<file path="config.mk">
export PLATFORM = ihp-sg13g2
export DESIGN_NAME = alu_issue_queue_flat
export DESIGN_NICKNAME = d
export VERILOG_FILES = /design/src/rtl/alu_issue_pkg.sv /design/src/rtl/alu_issue_queue_if.sv /design/src/rtl/alu_issue_queue_sync_fifo.sv /design/src/rtl/alu_issue_queue.sv /design/src/flat_wrapper.sv
export SDC_FILE = /design/constraint.sdc
export NUM_CORES = 1
export LEC_CHECK = 0
export ABC_AREA = 1
export CAP_MARGIN = 20
export CORE_ASPECT_RATIO = 0.7
export CORE_UTILIZATION = 55
export CTS_BUF_LIST = sg13g2_buf_8 sg13g2_buf_16
export DETAILED_ROUTE_END_ITERATION = 10
export DONT_BUFFER_PORTS = 1
export PLACE_DENSITY = 0.71
export SYNTH_ARGS = -nofsm -noshare
export SYNTH_HDL_FRONTEND = slang
export SYNTH_SLANG_ARGS = --single-unit
</file>
<file path="constraint.sdc">
create_clock -name clk -period 0.95 [get_ports clk]
set_input_delay 0.2375 -clock clk [delete_from_list [all_inputs] [get_ports clk]]
set_output_delay 0.2375 -clock clk [all_outputs]
set_load 0.02 [all_outputs]
</file>
<file path="src/rtl/alu_issue_pkg.sv">
// Shared FSM state type, ALU opcode encodings and default sizing for the ALU issue queue.
package alu_issue_pkg;

  localparam int DEPTH_DEF  = 4;
  localparam int DATA_W_DEF = 8;
  localparam int CMD_W_DEF  = 4;

  localparam logic [3:0] CMD_ADD  = 4'b0000;
  localparam logic [3:0] CMD_SUB  = 4'b0001;
  localparam logic [3:0] CMD_MUL  = 4'b1101;
  localparam logic [3:0] CMD_BUFF = 4'b1110;
  localparam logic [3:0] CMD_INVR = 4'b1111;

  typedef enum logic [1:0] {
    IDLE,
    ISSUE,
    HOLD
  } state_t;

endpackage

</file>
<file path="src/rtl/alu_issue_queue_if.sv">
// Request (in_*) and result (out_*) valid/ready channels of the ALU issue queue.
// master = producer/consumer side, slave = the queue.
interface alu_issue_queue_if import alu_issue_pkg::*; #(
  parameter int DATA_W = DATA_W_DEF,
  parameter int CMD_W  = CMD_W_DEF
);
  logic                  in_valid;
  logic                  in_ready;
  logic [DATA_W-1:0]     in_a;
  logic [DATA_W-1:0]     in_b;
  logic [CMD_W-1:0]      in_cmd;
  logic                  out_valid;
  logic                  out_ready;
  logic [2*DATA_W-1:0]   out_res;
  logic [CMD_W-1:0]      out_cmd;

  modport master (
    output in_valid, in_a, in_b, in_cmd, out_ready,
    input  in_ready, out_valid, out_res, out_cmd
  );

  modport slave (
    input  in_valid, in_a, in_b, in_cmd, out_ready,
    output in_ready, out_valid, out_res, out_cmd
  );
endinterface

</file>
<file path="src/rtl/alu_issue_queue_sync_fifo.sv">
// Generic synchronous FIFO, power-of-two depth; head visible on rdata, push/pop take effect at the edge.
// Push ignored when full, pop ignored when empty; count is the registered occupancy.
module sync_fifo #(
  parameter int WIDTH = 20,
  parameter int DEPTH = 4
) (
  input  logic                   clk,
  input  logic                   rst_n,
  input  logic                   push,
  input  logic                   pop,
  input  logic [WIDTH-1:0]       wdata,
  output logic [WIDTH-1:0]       rdata,
  output logic [$clog2(DEPTH):0] count
);
  localparam int AW = $clog2(DEPTH);
  localparam int CW = AW + 1;

  logic [WIDTH-1:0] mem_q [DEPTH];
  logic [WIDTH-1:0] mem_d [DEPTH];
  logic [AW-1:0]    wr_ptr_q, wr_ptr_d;
  logic [AW-1:0]    rd_ptr_q, rd_ptr_d;
  logic [CW-1:0]    count_q, count_d;
  logic             do_push, do_pop;

  // Pointers are exactly AW bits, so they wrap modulo DEPTH on their own.
  always_comb begin
    do_push  = push && (count_q != CW'(DEPTH));
    do_pop   = pop && (count_q != '0);
    mem_d    = mem_q;
    wr_ptr_d = wr_ptr_q;
    rd_ptr_d = rd_ptr_q;
    count_d  = count_q;
    if (do_push) begin
      mem_d[wr_ptr_q] = wdata;
      wr_ptr_d        = wr_ptr_q + 1'b1;
    end
    if (do_pop) begin
      rd_ptr_d = rd_ptr_q + 1'b1;
    end
    case ({do_push, do_pop})
      2'b10:   count_d = count_q + 1'b1;
      2'b01:   count_d = count_q - 1'b1;
      default: count_d = count_q;
    endcase
  end

  always_ff @(posedge clk or negedge rst_n) begin
    if (!rst_n) begin
      mem_q    <= '{default: '0};
      wr_ptr_q <= '0;
      rd_ptr_q <= '0;
      count_q  <= '0;
    end else begin
      mem_q    <= mem_d;
      wr_ptr_q <= wr_ptr_d;
      rd_ptr_q <= rd_ptr_d;
      count_q  <= count_d;
    end
  end

  assign rdata = mem_q[rd_ptr_q];
  assign count = count_q;

endmodule

</file>
<file path="src/rtl/alu_issue_queue.sv">
// Queues ALU requests and issues them one at a time; accept->out_valid 2 cycles (1 with ALU_ISSUE_BYPASS_EN).
// in_ready drops at DEPTH queued entries; a result is held stable until out_ready.
module alu_issue_queue import alu_issue_pkg::*; #(
  parameter int DEPTH  = DEPTH_DEF,
  parameter int DATA_W = DATA_W_DEF,
  parameter int CMD_W  = CMD_W_DEF
) (
  input  logic                   clk,
  input  logic                   rst_n,
  alu_issue_queue_if.slave       io,
  output logic [DATA_W-1:0]      alu_a,
  output logic [DATA_W-1:0]      alu_b,
  output logic [CMD_W-1:0]       alu_cmd,
  output logic                   alu_en,
  input  logic [2*DATA_W-1:0]    alu_res,
  output logic [$clog2(DEPTH):0] count
);
  localparam int ENT_W = 2*DATA_W + CMD_W;
  localparam int CNT_W = $clog2(DEPTH) + 1;

  state_t                state_q, state_d;
  logic                  out_valid_q, out_valid_d;
  logic [2*DATA_W-1:0]   out_res_q, out_res_d;
  logic [CMD_W-1:0]      out_cmd_q, out_cmd_d;
  logic [ENT_W-1:0]      head;
  logic [CNT_W-1:0]      fifo_count;
  logic                  push, pop;

  // Registered occupancy only: a pop in the same cycle never opens the input.
  assign io.in_ready = (fifo_count < CNT_W'(DEPTH));
  assign push        = io.in_valid && io.in_ready;

  sync_fifo #(
    .WIDTH (ENT_W),
    .DEPTH (DEPTH)
  ) u_fifo (
    .clk   (clk),
    .rst_n (rst_n),
    .push  (push),
    .pop   (pop),
    .wdata ({io.in_a, io.in_b, io.in_cmd}),
    .rdata (head),
    .count (fifo_count)
  );

  always_comb begin
    state_d     = state_q;
    out_valid_d = out_valid_q;
    out_res_d   = out_res_q;
    out_cmd_d   = out_cmd_q;
    pop         = 1'b0;
    alu_en      = 1'b0;
    alu_a       = '0;
    alu_b       = '0;
    alu_cmd     = '0;
    case (state_q)
      IDLE: begin
`ifdef ALU_ISSUE_BYPASS_EN
        // The accepted entry lands at the head of an empty FIFO, so it can issue next cycle.
        if (fifo_count != '0 || push) state_d = ISSUE;
`else
        if (fifo_count != '0) state_d = ISSUE;
`endif
      end
      ISSUE: begin
        alu_en                  = 1'b1;
        {alu_a, alu_b, alu_cmd} = head;
        pop                     = 1'b1;
        out_res_d               = alu_res;
        out_cmd_d               = head[CMD_W-1:0];
        out_valid_d             = 1'b1;
        state_d                 = HOLD;
      end
      HOLD: begin
        if (io.out_ready) begin
          out_valid_d = 1'b0;
          state_d     = (fifo_count != '0) ? ISSUE : IDLE;
        end
      end
      default: state_d = IDLE;
    endcase
  end

  always_ff @(posedge clk or negedge rst_n) begin
    if (!rst_n) begin
      state_q     <= IDLE;
      out_valid_q <= 1'b0;
      out_res_q   <= '0;
      out_cmd_q   <= '0;
    end else begin
      state_q     <= state_d;
      out_valid_q <= out_valid_d;
      out_res_q   <= out_res_d;
      out_cmd_q   <= out_cmd_d;
    end
  end

  assign io.out_valid = out_valid_q;
  assign io.out_res   = out_res_q;
  assign io.out_cmd   = out_cmd_q;
  assign count        = fifo_count;

endmodule

</file>
<file path="src/flat_wrapper.sv">
// flat-port wrapper written by rule: the top's interface ports become plain ports
module alu_issue_queue_flat import alu_issue_pkg::*;
#(
  parameter int DEPTH  = DEPTH_DEF,
  parameter int DATA_W = DATA_W_DEF,
  parameter int CMD_W  = CMD_W_DEF
)
  (clk, rst_n, alu_a, alu_b, alu_cmd, alu_en, alu_res, count, io_in_valid, io_in_a, io_in_b, io_in_cmd, io_out_ready, io_in_ready, io_out_valid, io_out_res, io_out_cmd);
  alu_issue_queue_if #(.DATA_W(DATA_W), .CMD_W(CMD_W)) io_i ();
  input  logic clk;
  input  logic rst_n;
  output logic [DATA_W-1:0] alu_a;
  output logic [DATA_W-1:0] alu_b;
  output logic [CMD_W-1:0] alu_cmd;
  output logic alu_en;
  input  logic [2*DATA_W-1:0] alu_res;
  output logic [$clog2(DEPTH):0] count;
  input wire logic [$bits(io_i.in_valid)-1:0] io_in_valid;
  input wire logic [$bits(io_i.in_a)-1:0] io_in_a;
  input wire logic [$bits(io_i.in_b)-1:0] io_in_b;
  input wire logic [$bits(io_i.in_cmd)-1:0] io_in_cmd;
  input wire logic [$bits(io_i.out_ready)-1:0] io_out_ready;
  output wire logic [$bits(io_i.in_ready)-1:0] io_in_ready;
  output wire logic [$bits(io_i.out_valid)-1:0] io_out_valid;
  output wire logic [$bits(io_i.out_res)-1:0] io_out_res;
  output wire logic [$bits(io_i.out_cmd)-1:0] io_out_cmd;
  assign io_i.in_valid = io_in_valid;
  assign io_i.in_a = io_in_a;
  assign io_i.in_b = io_in_b;
  assign io_i.in_cmd = io_in_cmd;
  assign io_i.out_ready = io_out_ready;
  assign io_in_ready = io_i.in_ready;
  assign io_out_valid = io_i.out_valid;
  assign io_out_res = io_i.out_res;
  assign io_out_cmd = io_i.out_cmd;
  alu_issue_queue #(.DEPTH(DEPTH), .DATA_W(DATA_W), .CMD_W(CMD_W)) u_core (.clk(clk), .rst_n(rst_n), .io(io_i), .alu_a(alu_a), .alu_b(alu_b), .alu_cmd(alu_cmd), .alu_en(alu_en), .alu_res(alu_res), .count(count));
endmodule
</file>
==> results of run 1 <==
-- repair_timing --
| action | CTS | global route |
|---|---|---|
| setup endpoints to repair | 28 | 94 |
| pin swaps | 14 | 30 |
| setup buffers | 13 | 19 |
| resized for setup | 38 | 75 |
-- area by class of cell --
cell class,count,area [sq um]
Inverter,53,342.9
Fill cell,698,4721
Timing Repair Buffer,115,1871
Clock buffer,17,749.3
Clock inverter,2,10.89
Multi-Input combinational cell,347,3268
Sequential cell,110,5396
-- cell usage after synthesis --
cell type | number | area share (%)
a21oi_1 | 32 | 3.1
a221oi_1 | 1 | 0.16
a22oi_1 | 1 | 0.12
buf_1 | 1 | 0.078
buf_2 | 18 | 1.8
buf_4 | 18 | 2.8
dfrbpq_1 | 110 | 58
inv_1 | 48 | 2.8
inv_2 | 2 | 0.16
inv_4 | 3 | 0.35
mux2_1 | 16 | 3.1
nand2_1 | 108 | 8.5
nand2_2 | 3 | 0.35
nand2b_1 | 44 | 4.3
nand3_1 | 28 | 2.7
nand3b_1 | 4 | 0.55
nor2_1 | 7 | 0.55
nor2_2 | 1 | 0.12
o21ai_1 | 99 | 9.7
xnor2_1 | 3 | 0.47
-- routing by layer --
layer   vias up  global-route usage, %  share of wire (%)  routed length, um
Metal1     2057                      -                  -                  -
Metal2     1907                  20.94                 55               9759
Metal3       44                  13.45                 43               7613
Metal4        0                      0                1.4                239
Metal5        -                      0                  0                  0
-- cells by family (layout without fill, tap and decap cells) --
| logic type | count (synthesis) | after routing | synth area share [%] |
|---|---|---|---|
| AND/OR/NAND/NOR | 195 | 195 | 17.09 |
| AO/OA/AOI/OAI | 133 | 133 | 13.11 |
| flip-flops | 110 | 110 | 58.20 |
| buffers and inverters | 90 | 187 | 7.995 |
| multiplexers | 16 | 16 | 3.135 |
| XOR/XNOR | 3 | 3 | 0.4703 |
-- registers in the layout, summed over array words and instances (netlist names) --
register                cells
u_core.io.out_cmd           4
u_core.io.out_res          16
u_core.io.out_valid         1
u_core.state_q              2
u_core.u_fifo.count         3
u_core.u_fifo.mem_q        80
u_core.u_fifo.rd_ptr_q      2
u_core.u_fifo.wr_ptr_q      2
-- worst max-delay path: cells and delay by family, from the launching register on --
family	cells	cell delay, ns
AOI/OAI and AO/OA	3	0.21
buffers and inverters	4	0.32
DFF	1	0.23
-- where the power goes --
group	internal [mW]	switching, mW	total [mW]
clock network	2.53	1.27	3.79
logic	3.51	3.36	6.87
registers	9.21	1.03	10.2
-- worst paths after layout --
| check | end | slack (ns) |
|---|---|---|
| worst max register to register | u_core.u_fifo.mem_q[23] | 0 |
| min in group clk | u_core.io.out_res[14] | 0.07 |
| worst max-delay path | alu_b[0] | -0.33 |
| worst min-delay path | u_core.u_fifo.mem_q[2] | 0.05 |
| worst min register to register | u_core.u_fifo.mem_q[65] | 0.29 |
| max in group asynchronous | u_core.u_fifo.wr_ptr_q[1] | 0.76 |
-- stage by stage --
stage                     TNS, ns  instances  setup WS [ns]
after floorplan                 0        547       0.005842
after CTS                  -6.044        626        -0.3309
after detailed placement  -0.6711        594       -0.05082
after global routing       -10.08        644        -0.4162
final                      -6.071        644        -0.3331
after global placement    -0.3302        594       -0.03808
==> results.cfg, run 1 <==
[sta]
maxSlewHeadroom_pct = 93.03
drv_fanout = 1
fin_worst_skew_ns = 0.01192
fmax_mhz = 779.4
min_period_over_period_pct = 135.1
fin_crit_ns = 1.283
rsz0062_at_grt = yes
finalHoldViolCount = 0
drv_slew = 0
hold_ws_ns = 0.04926
fin_ws_ns = -0.3331
setup_viol = 23
worstMarginPinSlew_ns = 0.1749

[power]
total_power_mw = 20.89
ir_worst_vdd_mv = 29.49
leakage_nw = 403.2
power.density_nw_per_um2 = 1795

[detailed_routing]
ant_nets = 0
wl_per_cell_um = 27.35
vias_per_cell = 6.224
drt_iter0_drc = 221
drcViolationCount = 0
vias = 4008
firstDrtPassIters = 4
drt_wl_total_mm = 17.61

[cts]
numClockSinks = 110
root_buffer = buf_8
cts.clk_slew.worst_paths_ns = 0.03
cts_max_path_buffers = 2
cts_tree = built
cts.hold.buffers_added = 0
numCtsBuffers = 17
cts_max_level = 4
clock_latency_ns = 0.30

[setup_path]
worst-path-max-fanout = 8
crit_path_end_kind = output port
setup.worst_path.class = flop to output port
rr_worst_depth = 8
start_kind = flop
crit_slowest_cell = dfrbpq_2
crit_required_ns = 0.71
cp.arrival_ns = 1.05
critPathLaunch = u_core.u_fifo.rd_ptr_q[0]
cp_cell_sequence = inv_8 -> buf_2 -> buf_8 -> a21oi_1 -> o21ai_1 -> a21oi_1 -> buf_2
crit-reg2reg-launch = u_core.u_fifo.count[2]
cpPeakStageDelay_ns = 0.23

[cells_and_area]
syn_to_final_growth_pct = 25.69
final_common_cell = dfrbpq_1
drive_gt1_share_pct = 21.12
design_area_sq_um = 11640
layout_common_cells = dfrbpq_1, nand2_1, o21ai_1, inv_1, nand2b_1
fin_util_pct = 71.14
final_nets = 684
diodes = 0

[global_route]
grt_pass1_wl_mm = 26.27
grt_antenna_before_repair = 0
grt_usage_pct = 8.356
grt_pass1_vias = 4063
grt_max_degree = 111
grt_overflow = 0

[floorplanning]
start_util_pct = 56.60
die_y_um = 143.6
row_count = 28
core-area_sq_um = 16360
die-area_sq_um = 27290
ios = 86
die_x_um = 190.1
tapCellCount = 0

[yosys]
synth-seq-area-share_pct = 58.20
synth-seq-cells = 110
yosysWarnings = 1
synth_fp_nets = 587
synth.distinct_cells = 20
syn_area_sq_um = 9259
synth_cells = 547
avgSynthCellArea_sq_um = 16.93

[outcome]
violations = fanout limit, setup timing
status = finished with violations

[placement]
dpl_cell_area_sq_um = 9812
io_buffer_count = 0
hpwl_mm = 11.89
place_congestion = 0.4823

[flow_run]
drv_cap = 0

[hold_path]
hold_path.class = input pin to async pin
No activity file was read; power rests on OpenSTA's default activity.
==> run 2: changes to the inputs <==
Settings changed: CORE_ASPECT_RATIO 0.7 to 1.5.
==> run 2 against run 1 <==
Against the previous run: register-to-register slack got worse by 0.06 ns; non-clock buffer count is 15 lower; the flow still finishes with violations (fanout limit, setup timing); utilization is 0.57 points lower.
==> results.cfg, run 2 (synthesis results as in run 1) <==
[global_route]
grt_antenna_before_repair = 0
grt_usage_pct = 8.304
grt_pass1_vias = 3948
grt_overflow = 0
grt_max_degree = 111
grt_pass1_wl_mm = 25.39

[sta]
maxSlewHeadroom_pct = 93.10
drv_fanout = 1
fin_crit_ns = 1.320
rsz0062_at_grt = yes
min_period_over_period_pct = 138.9
fin_worst_skew_ns = 0.01032
finalHoldViolCount = 0
setup_viol = 26
drv_slew = 0
worstMarginPinSlew_ns = 0.1731
fin_ws_ns = -0.3696
fmax_mhz = 757.8

[cts]
numCtsBuffers = 17
cts_max_level = 4
clock_latency_ns = 0.30
cts_tree = built
cts.hold.buffers_added = 0
cts.clk_slew.worst_paths_ns = 0.03
numClockSinks = 110
root_buffer = buf_8
cts_max_path_buffers = 2

[detailed_routing]
wl_metal4_um = 368
vias_per_cell = 6.316
routedLengthmetal2_mm = 9.668
vias = 3973
drcViolationCount = 0
firstDrtPassIters = 4
routed.top_layer = Metal4
ant_nets = 0
drt_iter0_drc = 232
drt_wl_total_mm = 17.09
wl_per_cell_um = 27.17
wl_metal3_mm = 7.052

[outcome]
violations = fanout limit, setup timing
status = finished with violations

[cells_and_area]
final_common_cell = dfrbpq_1
regMostFlops = u_core.u_fifo.mem_q
fin_util_pct = 70.57
largest_register_ffs = 80
diodes = 0
final_nets = 669
layout_common_cells = dfrbpq_1, o21ai_1, nand2_1, inv_1, nand2b_1
drive_gt1_share_pct = 21.14
syn_to_final_growth_pct = 24.73

[floorplanning]
row_count = 41
core-area_sq_um = 16370
start_util_pct = 56.57
tapCellCount = 0
die_x_um = 140.9
ios = 86
die_y_um = 193.9
die-area_sq_um = 27330

[power]
p_int_mw = 15.21
leakage_nw = 408.4
power_switching_mw = 5.553
total_power_mw = 20.76
seq_power_share_pct = 49.2
power_frac_comb_pct = 32.5
power.density_nw_per_um2 = 1798
ir_worst_vdd_mv = 14.67
netSwitchingFraction_pct = 26.75
clock_power_share_pct = 18.3

[placement]
hpwl_mm = 11.70
place_congestion = 0.4913
io_buffer_count = 0

[setup_path]
setup.worst_path.class = flop to output port
worst-path-max-fanout = 8
ff2ff_setup_slack_ns = -0.06
cp.arrival_ns = 1.08
crit_path_end_kind = output port
start_kind = flop
crit_required_ns = 0.71

[hold_path]
hold_path.class = input pin to async pin

[flow_run]
drv_cap = 0
-- run 2: cell count changes in the layout (fill, tap and decap cells not counted), sizes merged --
cell,change
buf,-15
-- run 2: worst max-delay path, cell delays in order, from the launching register on --
cell and delay, ns:
dfrbpq_2 0.25, inv_8 0.06, buf_16 0.09, buf_2 0.09, a21oi_2 0.07, o21ai_1 0.07
a21oi_2 0.15
-- run 2: final cells by class --
cell class                      count  area (sq um)
Sequential cell                   110          5396
Fill cell                         698          4817
Inverter                           53         342.9
Clock buffer                       17         749.3
Clock inverter                      2         10.89
Timing Repair Buffer              100          1787
Multi-Input combinational cell    347          3262
-- run 2: layer usage --
metal,global-route usage [%],vias to the layer above
Metal5,0,-
Metal1,-,2038
Metal3,12.55,82
Metal2,21.60,1853
Metal4,0.1536,0
-- run 2: per-stage QoR --
step	std cells	hold WS, ns	setup WS, ns	setup TNS, ns	cell area [sq um]
detailed placement	589	0.2800	-0.08499	-1.445	9749
CTS	614	0.04041	-0.3387	-6.499	10680
global route	629	0.03173	-0.4279	-10.11	11550
floorplan	547	0.2567	0.005842	0	9313
finish	629	0.05122	-0.3696	-6.625	11550
global placement	589	0.2759	-0.05792	-0.5206	9749
-- run 2: worst paths after layout --
| path | from | cells past startpoint | end |
|---|---|---|---|
| setup / recovery | u_core.u_fifo.rd_ptr_q[0] | 6 | alu_b[4] |
| hold / removal | rst_n | 0 | u_core.u_fifo.mem_q[16] |
| max in group asynchronous | rst_n | 0 | u_core.io.out_res[10] |
| min in group clk | alu_res[9] | 1 | u_core.io.out_res[9] |
| hold reg to reg | u_core.u_fifo.mem_q[2] | 2 | u_core.u_fifo.mem_q[2] |
| setup reg to reg | u_core.state_q[0] | 9 | u_core.u_fifo.count[1] |
-- run 2: timing repair --
item | 4_1_cts | 5_1_grt
endpoints found under the setup margin | 46 | 97
pin swaps | 11 | 29
setup buffers | 7 | 16
gates cloned | 0 | 0
gates resized for setup | 30 | 89
-- run 2: power groups by stage --
stage	Sequential [mW]	Clock (mW)	Combinational [mW]
after floorplan	10.0	0	3.76
final	10.2	3.80	6.74
after CTS	10.2	3.85	5.61
after global placement	10.2	0	5.16
after detailed placement	10.2	0	5.31
after global routing	10.4	4.03	7.34
==> run 3: changes to the inputs <==
Settings changed: ABC_AREA 1 to 0, CORE_ASPECT_RATIO 1.5 to 1.1.
==> run 3 against run 2 <==
Against the previous run: the flow still finishes with violations (fanout limit, setup timing); global-route usage is 0.99 points lower; combinational power is 34% lower; via count is 33% lower; critical path type unchanged; worst setup slack better by 0.055 ns; non-clock buffer count is 44 lower; clock skew is 0.0067 ns lower; cell count is 39% lower; critical path depth is 3 lower; flip-flop and latch count stayed put; highest routed layer is now Metal5; synthesized cell count is 43% lower; sequential share of layout area is 5.6 points higher; critical endpoint is now alu_a[4]; sequential power is 4% lower.
==> results.cfg, run 3 <==
[outcome]
status = finished with violations
violations = fanout limit, setup timing

[cts]
numCtsBuffers = 17
cts_max_level = 4
cts.clk_slew.worst_paths_ns = 0.03
clock_latency_ns = 0.29
cts_tree = built
numClockSinks = 110
cts_max_path_buffers = 2
root_buffer = buf_8
cts.hold.buffers_added = 0

[detailed_routing]
wl_metal4_um = 42
firstDrtPassIters = 4
drcViolationCount = 0
routedLengthmetal2_mm = 7.600
drt_iter0_drc = 160
ant_nets = 0
wl_metal3_mm = 6.401
drt_wl_total_mm = 14.05
vias = 2673
vias_per_cell = 6.997
wl_per_cell_um = 36.78

[yosys]
syn_area_sq_um = 8921
synth_common_cells = dfrbpq_1, mux2_1, and2_1, mux4_1, buf_8
synth-seq-area-share_pct = 60.40
yosysTopAreaCell = dfrbpq_1
synth-seq-cells = 110
synth_most_common_cell = dfrbpq_1
synth.top_cell.area_share_pct = 60.40
yosysWarnings = 1
ys.flop_type = dfrbpq_1
synth_area_leaders = dfrbpq_1, mux2_1, mux4_1, buf_8, and2_1
synth_fp_nets = 352
synth_cells = 312
avgSynthCellArea_sq_um = 28.59
synth.distinct_cells = 27

[sta]
worstMarginPinSlew_ns = 0.1771
fmax_mhz = 790.5
fin_ws_ns = -0.3150
rsz0062_at_grt = yes
drv_fanout = 1
min_period_over_period_pct = 133.2
drv_slew = 0
finalHoldViolCount = 0
fin_crit_ns = 1.265
setup_viol = 34
maxSlewHeadroom_pct = 92.94
fin_worst_skew_ns = 0.003645

[floorplanning]
tapCellCount = 0
die_x_um = 156.4
die-area_sq_um = 26370
start_util_pct = 57.39
die_y_um = 168.6
row_count = 34
core-area_sq_um = 15550
ios = 86

[power]
seq_power_share_pct = 54.0
power_switching_mw = 3.826
leakage_nw = 424.5
total_power_mw = 18.13
clock_power_share_pct = 21.4
p_int_mw = 14.31
netSwitchingFraction_pct = 21.10
ir_worst_vdd_mv = 21.78
power.density_nw_per_um2 = 1758
power_frac_comb_pct = 24.6

[cells_and_area]
drive_gt1_share_pct = 22.77
final_common_cell = dfrbpq_1
largest_register_ffs = 80
syn_to_final_growth_pct = 15.60
diodes = 0
layout_common_cells = dfrbpq_1, mux2_1, buf_8, buf_1
fin_cells = 382
regMostFlops = u_core.u_fifo.mem_q
final_nets = 409

[flow_run]
drv_cap = 0

[setup_path]
crit_path_end_kind = output port
setup.worst_path.class = flop to output port
crit_required_ns = 0.71
cp.arrival_ns = 1.03
worst-path-max-fanout = 5
start_kind = flop

[global_route]
grt_overflow = 0
grt_pass1_vias = 2955
grt_usage_pct = 7.314
grt_max_degree = 111
grt_antenna_before_repair = 0
grt_pass1_wl_mm = 21.54

[placement]
io_buffer_count = 0
numPlacedInstances = 336
place_congestion = 0.4875
hpwl_mm = 9.822
place_ws_ns = -0.06463

[hold_path]
hold_path.class = input pin to flop
-- run 3: area by class of cell --
cell class / instances / area (sq um)
flip-flops and latches: 110 / 5396
repair buffers: 56 / 849.1
fillers: 633 / 5233
inverters: 6 / 39.92
clock inverters: 15 / 81.65
clock buffers: 17 / 749.3
multi-input cells: 178 / 3197
-- run 3: through the flow --
| stage | hold slack [ns] | setup TNS (ns) | cell area [sq um] | util, % |
|---|---|---|---|---|
| floorplan | 0.2613 | -0.2769 | 9009 | - |
| global placement | 0.3078 | -1.327 | 9085 | 58.44 |
| detailed placement | 0.3104 | -2.353 | 9085 | 58.44 |
| CTS | 0.005384 | -5.989 | 10110 | 65.01 |
| global route | 0.01273 | -9.405 | 10310 | 66.34 |
| finish | 0.03234 | -5.790 | 10310 | 66.34 |
-- run 3: power by group through the flow --
stage               combinational [mW]  sequential, mW  clock (mW)
floorplan                         3.49            9.58           0
global placement                  4.01            9.76           0
detailed placement                4.08            9.80           0
CTS                               4.31            9.79        3.94
global route                      4.78            9.93        4.12
finish                            4.46            9.79        3.89
-- run 3: kinds of logic after synthesis --
family | count (synthesis) | synth area share [%]
multiplexers | 117 | 28.27
flip-flops | 110 | 60.40
AND/OR/NAND/NOR | 41 | 4.393
buffers and inverters | 24 | 4.312
AO/OA/AOI/OAI | 15 | 1.810
XOR/XNOR | 5 | 0.8135
-- run 3: path summary, 6_finish.rpt --
path | startpoint | endpoint | slack (ns) | cells past startpoint
min in group asynchronous | rst_n | u_core.u_fifo.mem_q[37] | 0.05 | 0
max | u_core.u_fifo.rd_ptr_q[0] | alu_a[4] | -0.32 | 3
min | io_in_valid | u_core.u_fifo.count[0] | 0.03 | 1
max reg2reg | u_core.u_fifo.count[2] | u_core.u_fifo.mem_q[4] | -0.01 | 5
max in group asynchronous | rst_n | u_core.u_fifo.mem_q[68] | 0.82 | 0
min reg2reg | u_core.u_fifo.mem_q[33] | u_core.u_fifo.mem_q[33] | 0.31 | 1
-- run 3: critical path, cell delays in order (launching register included) --
cell and delay, ns:
dfrbpq_2 0.24, buf_8 0.12, mux4_1 0.25, and2_2 0.12
-- run 3: routing by layer --
metal | vias up | global-route usage, % | share of wire (%)
Metal3 | 23 | 11.85 | 46
Metal5 | - | 0 | 0.043
Metal1 | 1368 | - | -
Metal4 | 2 | 0 | 0.30
Metal2 | 1280 | 18.00 | 54
-- run 3: what timing repair did --
action                                  CTS  global route
setup buffers                             6             9
endpoints found under the setup margin   62           102
resized for setup                        30            19
pin swaps                                15            10
